`src/rtl/mem_ctrl_pkg.sv`:
```
// Shared definitions for the load/store memory access controller:
// RV32I funct3 encodings and the controller FSM state type.
package mem_ctrl_pkg;

    localparam logic [2:0] F3_LB  = 3'b000;
    localparam logic [2:0] F3_LH  = 3'b001;
    localparam logic [2:0] F3_LW  = 3'b010;
    localparam logic [2:0] F3_LBU = 3'b100;
    localparam logic [2:0] F3_LHU = 3'b101;

    localparam logic [2:0] F3_SB  = 3'b000;
    localparam logic [2:0] F3_SH  = 3'b001;
    localparam logic [2:0] F3_SW  = 3'b010;

    typedef enum logic [1:0] {
        IDLE   = 2'd0,
        ACCESS = 2'd1,
        RESP   = 2'd2
    } state_e;

endpackage

```
`src/rtl/mem_lane.sv`:
```
// Byte-lane alignment: enables, store replication, load extraction,
// extension and legality/alignment decode for one access.
module mem_lane (
    input  logic [2:0]  funct3_i,
    input  logic        we_i,
    input  logic [1:0]  off_i,
    input  logic [31:0] wdata_i,
    input  logic [31:0] rdata_i,
    output logic [3:0]  be_o,
    output logic [31:0] wdata_o,
    output logic [31:0] rdata_o,
    output logic        misaligned_o,
    output logic        illegal_o
);
    import mem_ctrl_pkg::*;

    logic [31:0] shifted;

    assign shifted = rdata_i >> {off_i, 3'b000};

    // Access size is carried in funct3[1:0] for loads and stores alike.
    always_comb begin
        be_o         = 4'b0000;
        wdata_o      = wdata_i;
        misaligned_o = 1'b0;
        case (funct3_i[1:0])
            2'b00: begin
                be_o    = 4'b0001 << off_i;
                wdata_o = {4{wdata_i[7:0]}};
            end
            2'b01: begin
                be_o         = 4'b0011 << off_i;
                wdata_o      = {2{wdata_i[15:0]}};
                misaligned_o = off_i[0];
            end
            2'b10: begin
                be_o         = 4'b1111;
                misaligned_o = (off_i != 2'b00);
            end
            default: be_o = 4'b0000;
        endcase
    end

    always_comb begin
        illegal_o = 1'b0;
        if (we_i) begin
            illegal_o = !(funct3_i inside {F3_SB, F3_SH, F3_SW});
        end else begin
            illegal_o = (funct3_i inside {3'b011, 3'b110, 3'b111});
        end
    end

    always_comb begin
        rdata_o = 32'h0;
        case (funct3_i)
            F3_LB:   rdata_o = {{24{shifted[7]}}, shifted[7:0]};
            F3_LH:   rdata_o = {{16{shifted[15]}}, shifted[15:0]};
            F3_LW:   rdata_o = shifted;
            F3_LBU:  rdata_o = {24'h0, shifted[7:0]};
            F3_LHU:  rdata_o = {16'h0, shifted[15:0]};
            default: rdata_o = 32'h0;
        endcase
    end

endmodule

```
`src/rtl/mem_access_ctrl.sv`:
```
// Single-outstanding load/store controller between the core LSU and a
// word-addressed memory port with ack handshake and timeout.
module mem_access_ctrl #(
    parameter int unsigned TIMEOUT = 255
) (
    input  logic        clk,
    input  logic        rst_n,
    input  logic        req_valid,
    output logic        req_ready,
    input  logic        req_we,
    input  logic [2:0]  req_funct3,
    input  logic [31:0] req_addr,
    input  logic [31:0] req_wdata,
    output logic        resp_valid,
    output logic [31:0] resp_rdata,
    output logic        resp_err,
    output logic        mem_req,
    output logic        mem_we,
    output logic [31:0] mem_addr,
    output logic [3:0]  mem_be,
    output logic [31:0] mem_wdata,
    input  logic        mem_ack,
    input  logic [31:0] mem_rdata
);
    import mem_ctrl_pkg::*;

    localparam int CW = $clog2(TIMEOUT + 1);

    state_e      state_q;
    logic [CW-1:0] cnt_q;
    logic        we_q;
    logic [2:0]  f3_q;
    logic [1:0]  off_q;

    logic        mem_req_q;
    logic        mem_we_q;
    logic [31:0] mem_addr_q;
    logic [3:0]  mem_be_q;
    logic [31:0] mem_wdata_q;
    logic        resp_valid_q;
    logic        resp_err_q;
    logic [31:0] resp_rdata_q;

    logic        idle;
    logic [2:0]  lane_f3;
    logic        lane_we;
    logic [1:0]  lane_off;
    logic [3:0]  lane_be;
    logic [31:0] lane_wdata;
    logic [31:0] lane_rdata;
    logic        lane_mis;
    logic        lane_ill;
    logic        tmo_hit;

    // The lane decodes the incoming request in IDLE and the held one after.
    assign idle     = (state_q == IDLE);
    assign lane_f3  = idle ? req_funct3  : f3_q;
    assign lane_we  = idle ? req_we      : we_q;
    assign lane_off = idle ? req_addr[1:0] : off_q;
    assign tmo_hit  = (cnt_q == CW'(TIMEOUT - 1));

    mem_lane u_lane (
        .funct3_i     (lane_f3),
        .we_i         (lane_we),
        .off_i        (lane_off),
        .wdata_i      (req_wdata),
        .rdata_i      (mem_rdata),
        .be_o         (lane_be),
        .wdata_o      (lane_wdata),
        .rdata_o      (lane_rdata),
        .misaligned_o (lane_mis),
        .illegal_o    (lane_ill)
    );

    always_ff @(posedge clk or negedge rst_n) begin
        if (!rst_n) begin
            state_q      <= IDLE;
            cnt_q        <= '0;
            we_q         <= 1'b0;
            f3_q         <= 3'b000;
            off_q        <= 2'b00;
            mem_req_q    <= 1'b0;
            mem_we_q     <= 1'b0;
            mem_addr_q   <= 32'h0;
            mem_be_q     <= 4'b0000;
            mem_wdata_q  <= 32'h0;
            resp_valid_q <= 1'b0;
            resp_err_q   <= 1'b0;
            resp_rdata_q <= 32'h0;
        end else begin
            resp_valid_q <= 1'b0;
            case (state_q)
                IDLE: begin
                    if (req_valid) begin
                        we_q        <= req_we;
                        f3_q        <= req_funct3;
                        off_q       <= req_addr[1:0];
                        mem_addr_q  <= {req_addr[31:2], 2'b00};
                        mem_wdata_q <= lane_wdata;
                        if (lane_mis || lane_ill) begin
                            state_q      <= RESP;
                            resp_valid_q <= 1'b1;
                            resp_err_q   <= 1'b1;
                            resp_rdata_q <= 32'h0;
                        end else begin
                            state_q   <= ACCESS;
                            cnt_q     <= '0;
                            mem_req_q <= 1'b1;
                            mem_we_q  <= req_we;
                            mem_be_q  <= lane_be;
                        end
                    end
                end
                ACCESS: begin
                    if (mem_ack || tmo_hit) begin
                        state_q      <= RESP;
                        mem_req_q    <= 1'b0;
                        mem_we_q     <= 1'b0;
                        mem_be_q     <= 4'b0000;
                        resp_valid_q <= 1'b1;
                        resp_err_q   <= !mem_ack;
                        resp_rdata_q <= (mem_ack && !we_q) ? lane_rdata : 32'h0;
                    end
                    if (!mem_ack) begin
                        cnt_q <= cnt_q + CW'(1);
                    end
                end
                RESP: begin
                    state_q    <= IDLE;
                    resp_err_q <= 1'b0;
                end
                default: state_q <= IDLE;
            endcase
        end
    end

    assign req_ready  = idle;
    assign mem_req    = mem_req_q;
    assign mem_we     = mem_we_q;
    assign mem_addr   = mem_addr_q;
    assign mem_be     = mem_be_q;
    assign mem_wdata  = mem_wdata_q;
    assign resp_valid = resp_valid_q;
    assign resp_err   = resp_err_q;
    assign resp_rdata = resp_rdata_q;

endmodule

```
`config.mk`:
```
export PLATFORM = ihp-sg13g2
export DESIGN_NAME = mem_access_ctrl
export DESIGN_NICKNAME = d
export VERILOG_FILES = /design/src/rtl/mem_ctrl_pkg.sv /design/src/rtl/mem_lane.sv /design/src/rtl/mem_access_ctrl.sv
export SDC_FILE = /design/constraint.sdc
export NUM_CORES = 1
export LEC_CHECK = 0
export BUFFER_PORTS_ARGS = -buffer_cell sg13g2_buf_2
export CORE_ASPECT_RATIO = 0.8
export CORE_MARGIN = 35
export CORE_UTILIZATION = 52
export DETAILED_ROUTE_END_ITERATION = 10
export PLACE_DENSITY = 0.82
export SYNTH_ARGS = -nofsm -noshare
export SYNTH_HDL_FRONTEND = slang
export SYNTH_SLANG_ARGS = --single-unit
export TNS_END_PERCENT = 100
```
`constraint.sdc`:
```
create_clock -name clk -period 2.1 [get_ports clk]
set_clock_uncertainty 0.15 [all_clocks]
set_input_delay 0.21 -clock clk [delete_from_list [all_inputs] [get_ports clk]]
set_output_delay 0.21 -clock clk [all_outputs]
set_load 0.05 [all_outputs]
```
==> qor.yml, run 1 <==
clock-sinks: 118
post_synth_num_cell_types: 32
min-delay-start: "mem_rdata[19]"
failed_checks: "max-fanout violations"
final_layout_size_suffix_gt1_share_pct: 30.22
vias: 5722
clk_root_buffer_cell: "sg13g2_buf_8"
synthDominantAreaCellType: "sg13g2_dfrbpq_1"
layout.core_utilization_pct: 77.18
regToRegEndpoint: "mem_wdata[11]$_DFFE_PN0P_"
post_cts_resize_count: 0
final.period_utilization_pct: 92.55
synthesis.area_sq_um: 10590
insertedDiodeCount: 0
routed_via_density: 6.288
crit_path_capture_type: "flip-flop"
timing.max_slew.rel_slack_pct: 84.85
cts-buffers-inserted: 49
achievable-frequency_mhz: 514.5
grt_start_max_net_pins: 17
timing.critical_path.arrival_ns: 2.03
place_area_sq_um: 12450
holdCritPathClass: "primary input to flip-flop"
first_global_vias: 5768
synth_largest_type_area_fraction_pct: 54.58
final-hold-violation-count: 0
firstDrtPassIters: 5
die_width_um: 229.6
core_area_sq_um: 19880
timing.setup.tns_ns: 0
number_of_cells_on_the_worst_hold_path: 4
drt_wl_total_um: 33160
max_fo_critical_path: 7
finalMaxSlewViolations: 0
floorplan.tapcells: 0
yosysWarnings: 1
final_number_of_setup_violating_endpoints: 0
syn_area_per_cell_sq_um: 19.54
period_needed_ns: 1.944
floorplan.initialDensity_pct: 53.28
cellPowerDensity_nw_per_um2: 808.4
ff2ff_setup_slack_ns: 0.16
boundaryPins: 209
whs_endpoint: "resp_rdata[19]$_DFFE_PN0P_"
drt_drc_violations_left: 0
worst_slack_ns: 0.1564
reg2regPathDepth: 8
critical_path_required_ns: 2.19
setup_repair_after_global_routing_missed_its_margin: "no"
startpoint_type: "flip-flop"
first_pass_grt_wire_length_um: 46780
grt.overflow.total: 0
design.die.area_sq_um: 45370
tritoncts: "done"
cap_violations: 0
number_of_filler_cells_placed_in_the_layout: 753
layout_common_cells: "sg13g2_buf_2, sg13g2_dfrbpq_1, sg13g2_mux2_1"
synth_seq_area_share_pct: 54.58
die_y_um: 197.6
launch_point_of_the_worst_reg_to_reg_path: "state_q[1]$_DFFE_PN0P_"
final_cell_area_sq_um: 15340
status: "finished, violations left"
drtAntennaViolNets: 0
netlist_top_cells_area: "sg13g2_dfrbpq_1, sg13g2_mux2_1, sg13g2_nand2_1"
worst_skew_pair.late_latency_ns: 0.36
fanout_violations: 1
layout.cells.most_common: "sg13g2_buf_2"
rows: 33
globalplace.congestion: 0.5646
routedWlPerCell_um: 36.44
ctsLongestPathBuffers: 3
fin_nets: 1006
leakagePower_uw: 0.4428
cts.clk_slew.worst_paths_ns: 0.02
worst_ir_drop_vdd_mv: 14.40
pre_cts_slack_ns: 0.07331
yosys_register_bits: 118
port_buffers: 206
first_iter_violations: 368
clock_tree.htree_level_count: 5
grt.total_usage_pct: 9.394
worstSetupPathType: "flip-flop to flip-flop"
max_slew.worst_pin.slew_ns: 0.3800
syn-instance-count: 542
place_hpwl_um: 23990
initial_antenna_violation_count: 0
syn_to_final_growth_pct: 44.87
cell type report:
| cell class | instances | area [sq um] | area share (%) |
|---|---|---|---|
| sequential | 118 | 5781 | 37.68 |
| multi-input combinational | 363 | 4222 | 27.52 |
| timing repair buffer | 351 | 3674 | 23.95 |
| clock buffer | 49 | 1504 | 9.804 |
| inverter | 17 | 92.53 | 0.6031 |
| clock inverter | 10 | 54.43 | 0.3548 |
| tie | 2 | 14.52 | 0.09461 |
what timing repair did:
action	in CTS	in global routing
setup buffers	0	2
hold buffers	80	0
endpoints found under the hold margin	81	0
setup endpoints to repair	0	10
cell usage after synthesis:
| library cell | count |
|---|---|
| sg13g2_and3_1 | 1 |
| sg13g2_buf_1 | 20 |
| sg13g2_inv_1 | 17 |
| sg13g2_mux2_2 | 1 |
| sg13g2_nand3_1 | 23 |
| sg13g2_o21ai_1 | 39 |
| sg13g2_nand2_2 | 8 |
| sg13g2_and2_1 | 13 |
| sg13g2_nor2b_1 | 5 |
| sg13g2_a221oi_1 | 8 |
| sg13g2_and4_1 | 1 |
| sg13g2_nor4_2 | 1 |
| sg13g2_nor2_1 | 24 |
| sg13g2_mux2_1 | 88 |
| sg13g2_nor4_1 | 2 |
| sg13g2_tielo | 1 |
| sg13g2_a21o_1 | 26 |
| sg13g2_nand4_1 | 7 |
| sg13g2_a21oi_2 | 1 |
| sg13g2_buf_8 | 7 |
| sg13g2_nand2_1 | 56 |
| sg13g2_a22oi_1 | 9 |
| sg13g2_buf_2 | 10 |
| sg13g2_or2_1 | 4 |
| sg13g2_or4_1 | 1 |
| sg13g2_nor3_1 | 9 |
| sg13g2_a21oi_1 | 25 |
| sg13g2_nand2b_1 | 5 |
| sg13g2_mux4_1 | 1 |
| sg13g2_dfrbpq_1 | 118 |
| sg13g2_nand3b_1 | 5 |
| sg13g2_buf_4 | 6 |
state kept, by name, summed over array words and instances (netlist names), 2 cells and up:
| name | flops |
|---|---|
| state_q | 2 |
| mem_be | 4 |
| mem_addr | 30 |
| resp_rdata | 32 |
| off_q | 2 |
| f3_q | 3 |
| cnt_q | 8 |
| mem_wdata | 32 |
critical path, cell delays in order, from the launching register on:
cell	delay (ns)
sg13g2_dfrbpq_1	0.24
sg13g2_or2_1	0.20
sg13g2_buf_1	0.20
sg13g2_a21o_1	0.16
sg13g2_buf_1	0.17
sg13g2_and2_1	0.16
sg13g2_a21oi_1	0.06
sg13g2_dlygate4sd3_1	0.41
sg13g2_o21ai_1	0.07
where the power goes:
group | switching, uW | internal (uW)
Sequential | 379 | 4290
Clock | 919 | 2270
Combinational | 2890 | 1650
Total | 4190 | 8210
metal layers:
metal / global-route usage, % / wire [um]
Metal4: 1.068 / 2223
Metal5: 0 / 0
Metal2: 25.17 / 18350
Metal3: 12.68 / 12590
cells by family (layout without fill, tap and decap cells):
| family | count (synthesis) | after routing | synth area share [%] |
|---|---|---|---|
| other | 1 | 2 | 0.06853 |
| buffers and inverters | 60 | 427 | 5.482 |
| and+or+nand+nor | 165 | 165 | 13.48 |
| muxes | 90 | 90 | 15.62 |
| AOI/OAI and AO/OA | 108 | 108 | 10.76 |
| DFF | 118 | 118 | 54.58 |
how the worst max path moves through the flow:
stage               depth (start not counted)  slack, ns              startpoint                         end
floorplan                                  12       0.41  state_q[0]$_DFFE_PN0P_  resp_rdata[22]$_DFFE_PN0P_
global placement                            7       0.20  state_q[1]$_DFFE_PN0P_  resp_rdata[12]$_DFFE_PN0P_
detailed placement                          7       0.07  state_q[1]$_DFFE_PN0P_   resp_rdata[8]$_DFFE_PN0P_
CTS                                         7       0.04  state_q[1]$_DFFE_PN0P_   resp_rdata[8]$_DFFE_PN0P_
global route                                7       0.05  state_q[1]$_DFFE_PN0P_       mem_be[0]$_DFFE_PN0P_
finish                                      8       0.16  state_q[1]$_DFFE_PN0P_   mem_wdata[11]$_DFFE_PN0P_
per-stage QoR:
| step | hold slack, ns | total power [uW] | std cells |
|---|---|---|---|
| floorplan | 0.1135 | 7755 | 543 |
| CTS | 0.0006037 | 12290 | 908 |
| global route | 0.006852 | 12860 | 910 |
| detailed placement | 0.1248 | 8999 | 769 |
| global placement | 0.1219 | 8892 | 769 |
| finish | 0.02199 | 12400 | 910 |
Note: power is estimated with default switching activity, not from simulation.
==> run 2, diff against run 1 <==
CORE_UTILIZATION = 25   (was 52)
MAX_ROUTING_LAYER = Metal4   (was unset)
PLACE_DENSITY = 0.49   (was 0.82)
==> run 2 against run 1 <==
  * The flow still finishes with violations (max-fanout violations)
  * Sequential cell count is the same
  * Global-route usage shrank 1.6 points
  * Design area is 1.1% higher
  * Register-to-register slack got worse by 0.02 ns
  * Total power fell by 0.37%
  * Sequential share of layout area down 0.42 points
  * Worst setup slack lost 0.023 ns
  * Sequential power is 1% lower
  * Clock-buffer cell count unchanged
  * Die area is 68% higher
  * Via count decreased by 7.4%
  * Largest power group unchanged
  * Clock power about the same
==> qor.yml, run 2 (synthesized netlist as in run 1, its figures left out) <==
status: "finished, violations left"
failed_checks: "max-fanout violations"
crit_path_cell_trace: "or2_1 > buf_1 > a21o_1 > buf_1 > and2_1 > a21oi_1 > dlygate4sd3_1 > o21ai_1"
finalMaxSlewViolations: 0  # unchanged
first_iter_violations: 250  # -32%
timing.critical_path.mode_cell: "sg13g2_buf_1"
port_buffers: 206  # unchanged
routed_via_density: 5.762  # -8.4%
tritoncts: "done"
die_y_um: 254.1  # +29%
cts_setup_buffers: 0  # unchanged
routed.top_layer: "Metal4"
power.clock.fraction_pct: 25.9  # +0.2 points
boundaryPins: 209  # unchanged
grt.overflow.total: 0  # unchanged
holdCritPathClass: "primary input to flip-flop"
cp_slowest_cell: "sg13g2_dlygate4sd3_1"
cellPowerDensity_nw_per_um2: 796.5  # -1.5%
firstDrtPassIters: 4  # -1
ctsLongestPathBuffers: 3  # unchanged
insertedDiodeCount: 0  # unchanged
timing.max_slew.rel_slack_pct: 79.36  # -5.5 points
drt_drc_violations_left: 0  # unchanged
clock-sinks: 118  # unchanged
fanout_violations: 1  # unchanged
seqPwrFrac_pct: 37.3  # -0.4 points
floorplan.initialDensity_pct: 25.93  # -27 points
critical_path_required_ns: 2.18  # about the same
final_cell_count_without_fillers: 920  # +1.1%
crit_path_capture_type: "flip-flop"
final_layout_size_suffix_gt1_share_pct: 30.43  # +0.22 points
layout.core_utilization_pct: 37.98  # -39 points
cts.clk_slew.worst_paths_ns: 0.03  # about the same
cap_violations: 0  # unchanged
rows: 47  # +42%
clock_tree.htree_level_count: 5  # unchanged
hold-worst-slack_ns: 0.03475  # +0.01276 ns
max_slew.worst_pin.slew_ns: 0.5176  # +0.1376 ns
leakagePower_uw: 1.708  # +290%
worstSetupPathType: "flip-flop to flip-flop"
post-place-cells: 772  # +0.39%
max_fo_critical_path: 8  # +1
startpoint_type: "flip-flop"
achievable-frequency_mhz: 508.4  # -1.2%
place_hpwl_um: 26590  # +11%
final-hold-violation-count: 0  # unchanged
critical_path.max_stage_delay_ns: 0.40  # about the same
route.metal3.wl_um: 15400  # +22%
first_pass_grt_wire_length_um: 47720  # +2.0%
first_global_vias: 5992  # +3.9%
die_width_um: 300.1  # +31%
final.period_utilization_pct: 93.67  # +1.1 points
grt.total_usage_pct: 7.838  # -1.6 points
routedWlPerCell_um: 36.42  # about the same
dr_wl_metal4_um: 340  # -85%
worst_ir_drop_vdd_mv: 14.04  # -2.5%
wl_metal2_um: 17770  # -3.2%
timing.setup.tns_ns: 0  # unchanged
floorplan.tapcells: 0  # unchanged
vias: 5301  # -7.4%
layout_common_cells: "sg13g2_buf_2, sg13g2_dfrbpq_1, sg13g2_dlygate4sd3_1"
syn_to_final_growth_pct: 46.50
cts-buffers-inserted: 49  # unchanged
power_switching_share_pct: 33.07  # -0.72 points
grt_start_max_net_pins: 17  # unchanged
switchingPower_uw: 4087  # -2.5%
clk_root_buffer_cell: "sg13g2_buf_8"
total_power_uw: 12360  # -0.37%
drt_wl_total_um: 33510  # +1.0%
setup_repair_after_global_routing_missed_its_margin: "no"
initial_antenna_violation_count: 0  # unchanged
design.die.area_sq_um: 76260  # +68%
worst_skew_pair.late_latency_ns: 0.37  # about the same
final_number_of_setup_violating_endpoints: 0  # unchanged
timing.critical_path.arrival_ns: 2.05  # +0.02 ns
layout.cells.most_common: "sg13g2_buf_2"
fin_nets: 1016  # +0.99%
globalplace.congestion: 0.6965  # +23%
core_area_sq_um: 40850  # +110%
internal_power_uw: 8268  # +0.70%
drtAntennaViolNets: 0  # unchanged
period_needed_ns: 1.967  # +0.02337 ns
power.combinational.fraction_pct: 36.9  # +0.3 points
==> run 2: cell types whose count changed in the layout (fill, tap and decap cells not counted), sizes merged <==
cell         delta
buf             +1
dlygate4sd3     +9
==> run 2: worst paths after layout <==
path / startpoint / to / cells past startpoint / slack [ns]
hold reg to reg: mem_wdata[27]$_DFFE_PN0P_ / mem_wdata[27]$_DFFE_PN0P_ / 2 / 0.13
hold / removal: mem_rdata[22] / resp_rdata[22]$_DFFE_PN0P_ / 4 / 0.03
setup reg to reg: state_q[1]$_DFFE_PN0P_ / mem_wdata[13]$_DFFE_PN0P_ / 8 / 0.13
max in group asynchronous: rst_n / resp_rdata[9]$_DFFE_PN0P_ / 4 / 1.27
min in group asynchronous: rst_n / mem_addr[30]$_DFFE_PN0P_ / 2 / 0.13
setup / recovery: state_q[1]$_DFFE_PN0P_ / mem_wdata[13]$_DFFE_PN0P_ / 8 / 0.13
==> run 2: layout make-up <==
| class | instances | area [sq um] |
|---|---|---|
| fillers | 2572 | 25330 |
| tie cells | 2 | 14.52 |
| inverters | 17 | 92.53 |
| multi-input cells | 363 | 4222 |
| flip-flops and latches | 118 | 5781 |
| repair buffers | 361 | 3847 |
| clock inverters | 10 | 54.43 |
| clock buffers | 49 | 1504 |
==> run 2: power groups by stage <==
stage                     sequential [uW]  combinational, uW  clock [uW]
after CTS                            4620               4620        3250
after global routing                 4690               4900        3370
after global placement               4640               4480           0
after detailed placement             4640               4460           0
after floorplan                      5840               1920           0
final                                4610               4550        3190
==> run 2: repair_timing <==
action	CTS	global route
resized for setup	0	1
hold buffers	88	1
endpoints found under the setup margin	0	8
endpoints found under the hold margin	86	1
==> run 2: metrics by stage <==
stage          setup WS [ns]  instance area, sq um
2_1_floorplan         0.4086                 10600
3_3_place_gp          0.1939                 12500
3_5_place_dp          0.1435                 12500
4_1_cts               0.1309                 15500
5_1_grt             0.008434                 15510
6_report              0.1330                 15510
==> run 2: critical path, delay by kind of cell, from the launching register on <==
family / cells / cell delay, ns
flops: 1 / 0.24
simple gates: 2 / 0.36
buf+inv: 3 / 0.78
compound gates: 3 / 0.30
==> run 2: layer usage <==
| metal | up-vias | GRT usage [%] |
|---|---|---|
| Metal5 | - | - |
| Metal4 | 0 | 0.1154 |
| Metal1 | 2747 | - |
| Metal2 | 2497 | 13.28 |
| Metal3 | 57 | 9.686 |
==> run 3, diff against run 2 <==
BUFFER_PORTS_ARGS = -buffer_cell sg13g2_buf_1   (was -buffer_cell sg13g2_buf_2)
SKIP_CTS_REPAIR_TIMING = 1   (was unset)
==> run 3 against run 2 <==
  * The run ends with negative hold slack, max-fanout violations unresolved
  * Routed wire length is 2.4% lower
  * Core utilization is 1.1 points lower
  * Clock-buffer cell count stayed put
  * Combinational power is 4% lower
  * Non-clock buffer count is 3 higher
  * Total power is 1.7% lower
  * Global-route usage is 0.42 points lower
  * Sequential power hardly changed
  * Fmax is 0.89% higher
  * Register-to-register slack better by 0.02 ns
  * Worst setup slack better by 0.017 ns
  * Sequential cell count stayed put
  * Critical path type unchanged
  * Critical endpoint is now resp_rdata[13]$_DFFE_PN0P_
==> qor.yml, run 3 (synthesized netlist as in run 1, its figures left out) <==
status: "finished, violations left"
failed_checks: "negative hold slack, max-fanout violations"
port_buffers: 206  # unchanged
max_slew.worst_pin.slew_ns: 0.5508  # +0.03317 ns
first_pass_grt_wire_length_um: 44390  # -7.0%
timing.critical_path.arrival_ns: 2.06  # about the same
timing.max_slew.rel_slack_pct: 78.03  # -1.3 points
hold-worst-slack_ns: -0.03258  # -0.06734 ns
worst_skew_pair.late_latency_ns: 0.36  # about the same
floorplan.tapcells: 0  # unchanged
worstSetupStartpoint: "state_q[1]$_DFFE_PN0P_"
holdCritPathClass: "primary input to flip-flop"
die_width_um: 300.1  # unchanged
cts-buffers-inserted: 49  # unchanged
route.metal3.wl_um: 15310  # -0.58%
worstSetupPathType: "flip-flop to flip-flop"
leakagePower_uw: 1.720  # +0.71%
insertedDiodeCount: 0  # unchanged
critical_path_required_ns: 2.21  # +0.03 ns
grt.total_usage_pct: 7.413  # -0.42 points
globalplace.congestion: 0.6960  # about the same
worst_ir_drop_vdd_mv: 10.05  # -28%
fin_nets: 1019  # +0.30%
fanout_violations: 1  # unchanged
cellPowerDensity_nw_per_um2: 805.3  # +1.1%
boundaryPins: 209  # unchanged
drt_drc_violations_left: 0  # unchanged
achievable-frequency_mhz: 512.9  # +0.89%
design.die.area_sq_um: 76260  # unchanged
worst_slack_ns: 0.1504  # +0.01739 ns
power.combinational.fraction_pct: 35.9  # -1.0 points
regToRegEndpoint: "resp_rdata[13]$_DFFE_PN0P_"
layout.core_utilization_pct: 36.93  # -1.1 points
die_y_um: 254.1  # unchanged
ctsLongestPathBuffers: 3  # unchanged
final.period_utilization_pct: 92.84  # -0.83 points
grt_start_max_net_pins: 17  # unchanged
timing.critical_path.to: "resp_rdata[13]$_DFFE_PN0P_"
cap_violations: 0  # unchanged
grt.overflow.total: 0  # unchanged
core_area_sq_um: 40850  # unchanged
wl_metal2_um: 16980  # -4.4%
internal_power_uw: 8068  # -2.4%
finalMaxSlewViolations: 0  # unchanged
routed_via_density: 5.705  # -0.98%
crit_path_capture_type: "flip-flop"
period_needed_ns: 1.950  # -0.01738 ns
firstDrtPassIters: 4  # unchanged
reg2regPathDepth: 8  # unchanged
final_layout_size_suffix_gt1_share_pct: 7.584  # -23 points
layout_common_cells: "sg13g2_buf_1, sg13g2_dfrbpq_1, sg13g2_mux2_1"
min-delay-start: "req_wdata[28]"
clock-sinks: 118  # unchanged
clk_root_buffer_cell: "sg13g2_buf_8"
final_number_of_setup_violating_endpoints: 0  # unchanged
vias: 5266  # -0.66%
ff2ff_setup_slack_ns: 0.15  # +0.02 ns
dr_wl_metal4_um: 409  # +20%
power.clock.fraction_pct: 26.2  # +0.3 points
setup_repair_after_global_routing_missed_its_margin: "no"
first_global_vias: 5470  # -8.7%
clock_tree.htree_level_count: 5  # unchanged
initial_antenna_violation_count: 0  # unchanged
syn_to_final_growth_pct: 42.42
cts.clk_slew.worst_paths_ns: 0.02  # about the same
floorplan.initialDensity_pct: 25.93  # unchanged
final-hold-violation-count: 1  # +1
seqPwrFrac_pct: 37.9  # +0.6 points
tritoncts: "done"
drtAntennaViolNets: 0  # unchanged
place_hpwl_um: 26260  # -1.3%
routedWlPerCell_um: 35.43  # -2.7%
pre_cts_slack_ns: -0.05095  # -0.1944 ns
launch_point_of_the_worst_reg_to_reg_path: "state_q[1]$_DFFE_PN0P_"
first_iter_violations: 270  # +8.0%
rows: 47  # unchanged
layout.cells.most_common: "sg13g2_buf_1"
startpoint_type: "flip-flop"
max_fo_critical_path: 8  # unchanged
drt_wl_total_um: 32700  # -2.4%
power_switching_share_pct: 33.57  # +0.49 points
switchingPower_uw: 4077  # -0.24%
[run 3: worst min path at each step]
stage	slack [ns]	end	cells past startpoint
2_1_floorplan	0.11	cnt_q[4]$_DFFE_PN0P_	2
3_3_place_gp	0.12	mem_wdata[29]$_DFFE_PN0P_	2
3_5_place_dp	0.13	mem_wdata[12]$_DFFE_PN0P_	2
4_1_cts	-0.15	mem_addr[30]$_DFFE_PN0P_	2
5_1_grt	0.005	resp_rdata[22]$_DFFE_PN0P_	4
6_report	-0.03	mem_wdata[28]$_DFFE_PN0P_	3
[run 3: layout make-up]
cell class / instances / area, sq um
clock buffers: 49 / 1504
clock inverters: 10 / 54.43
fillers: 2571 / 25760
inverters: 17 / 92.53
multi-input cells: 363 / 4222
flip-flops and latches: 118 / 5781
tie cells: 2 / 14.52
repair buffers: 364 / 3415
[run 3: per-layer routing]
layer	track usage (%)	vias up	share of wire, %
Metal1	-	2757	-
Metal2	12.37	2455	52
Metal3	9.402	54	47
Metal4	0	0	1.3
Metal5	-	-	0
[run 3: stage by stage]
stage	instances	instance area (sq um)	setup TNS, ns	total power [uW]
2_1_floorplan	543	10600	0	7755
3_3_place_gp	781	12190	0	8957
3_5_place_dp	782	12200	-0.1294	8943
4_1_cts	841	13760	-0.1803	12170
5_1_grt	923	15080	0	12740
6_report	923	15080	0	12150
[run 3: power by group through the flow]
stage	registers, uW	logic [uW]	clock network, uW
global route	4690	4700	3360
CTS	4620	4320	3230
detailed placement	4640	4310	0
global placement	4630	4330	0
floorplan	5840	1920	0
finish	4600	4360	3180
[run 3: worst max-delay path, cell delays in order, from the launching register on]
cell	delay [ns]
sg13g2_dfrbpq_1	0.24
sg13g2_or2_1	0.19
sg13g2_buf_2	0.16
sg13g2_mux2_1	0.26
sg13g2_and2_1	0.23
sg13g2_o21ai_1	0.17
sg13g2_buf_1	0.21
sg13g2_o21ai_1	0.12
sg13g2_a21o_1	0.12
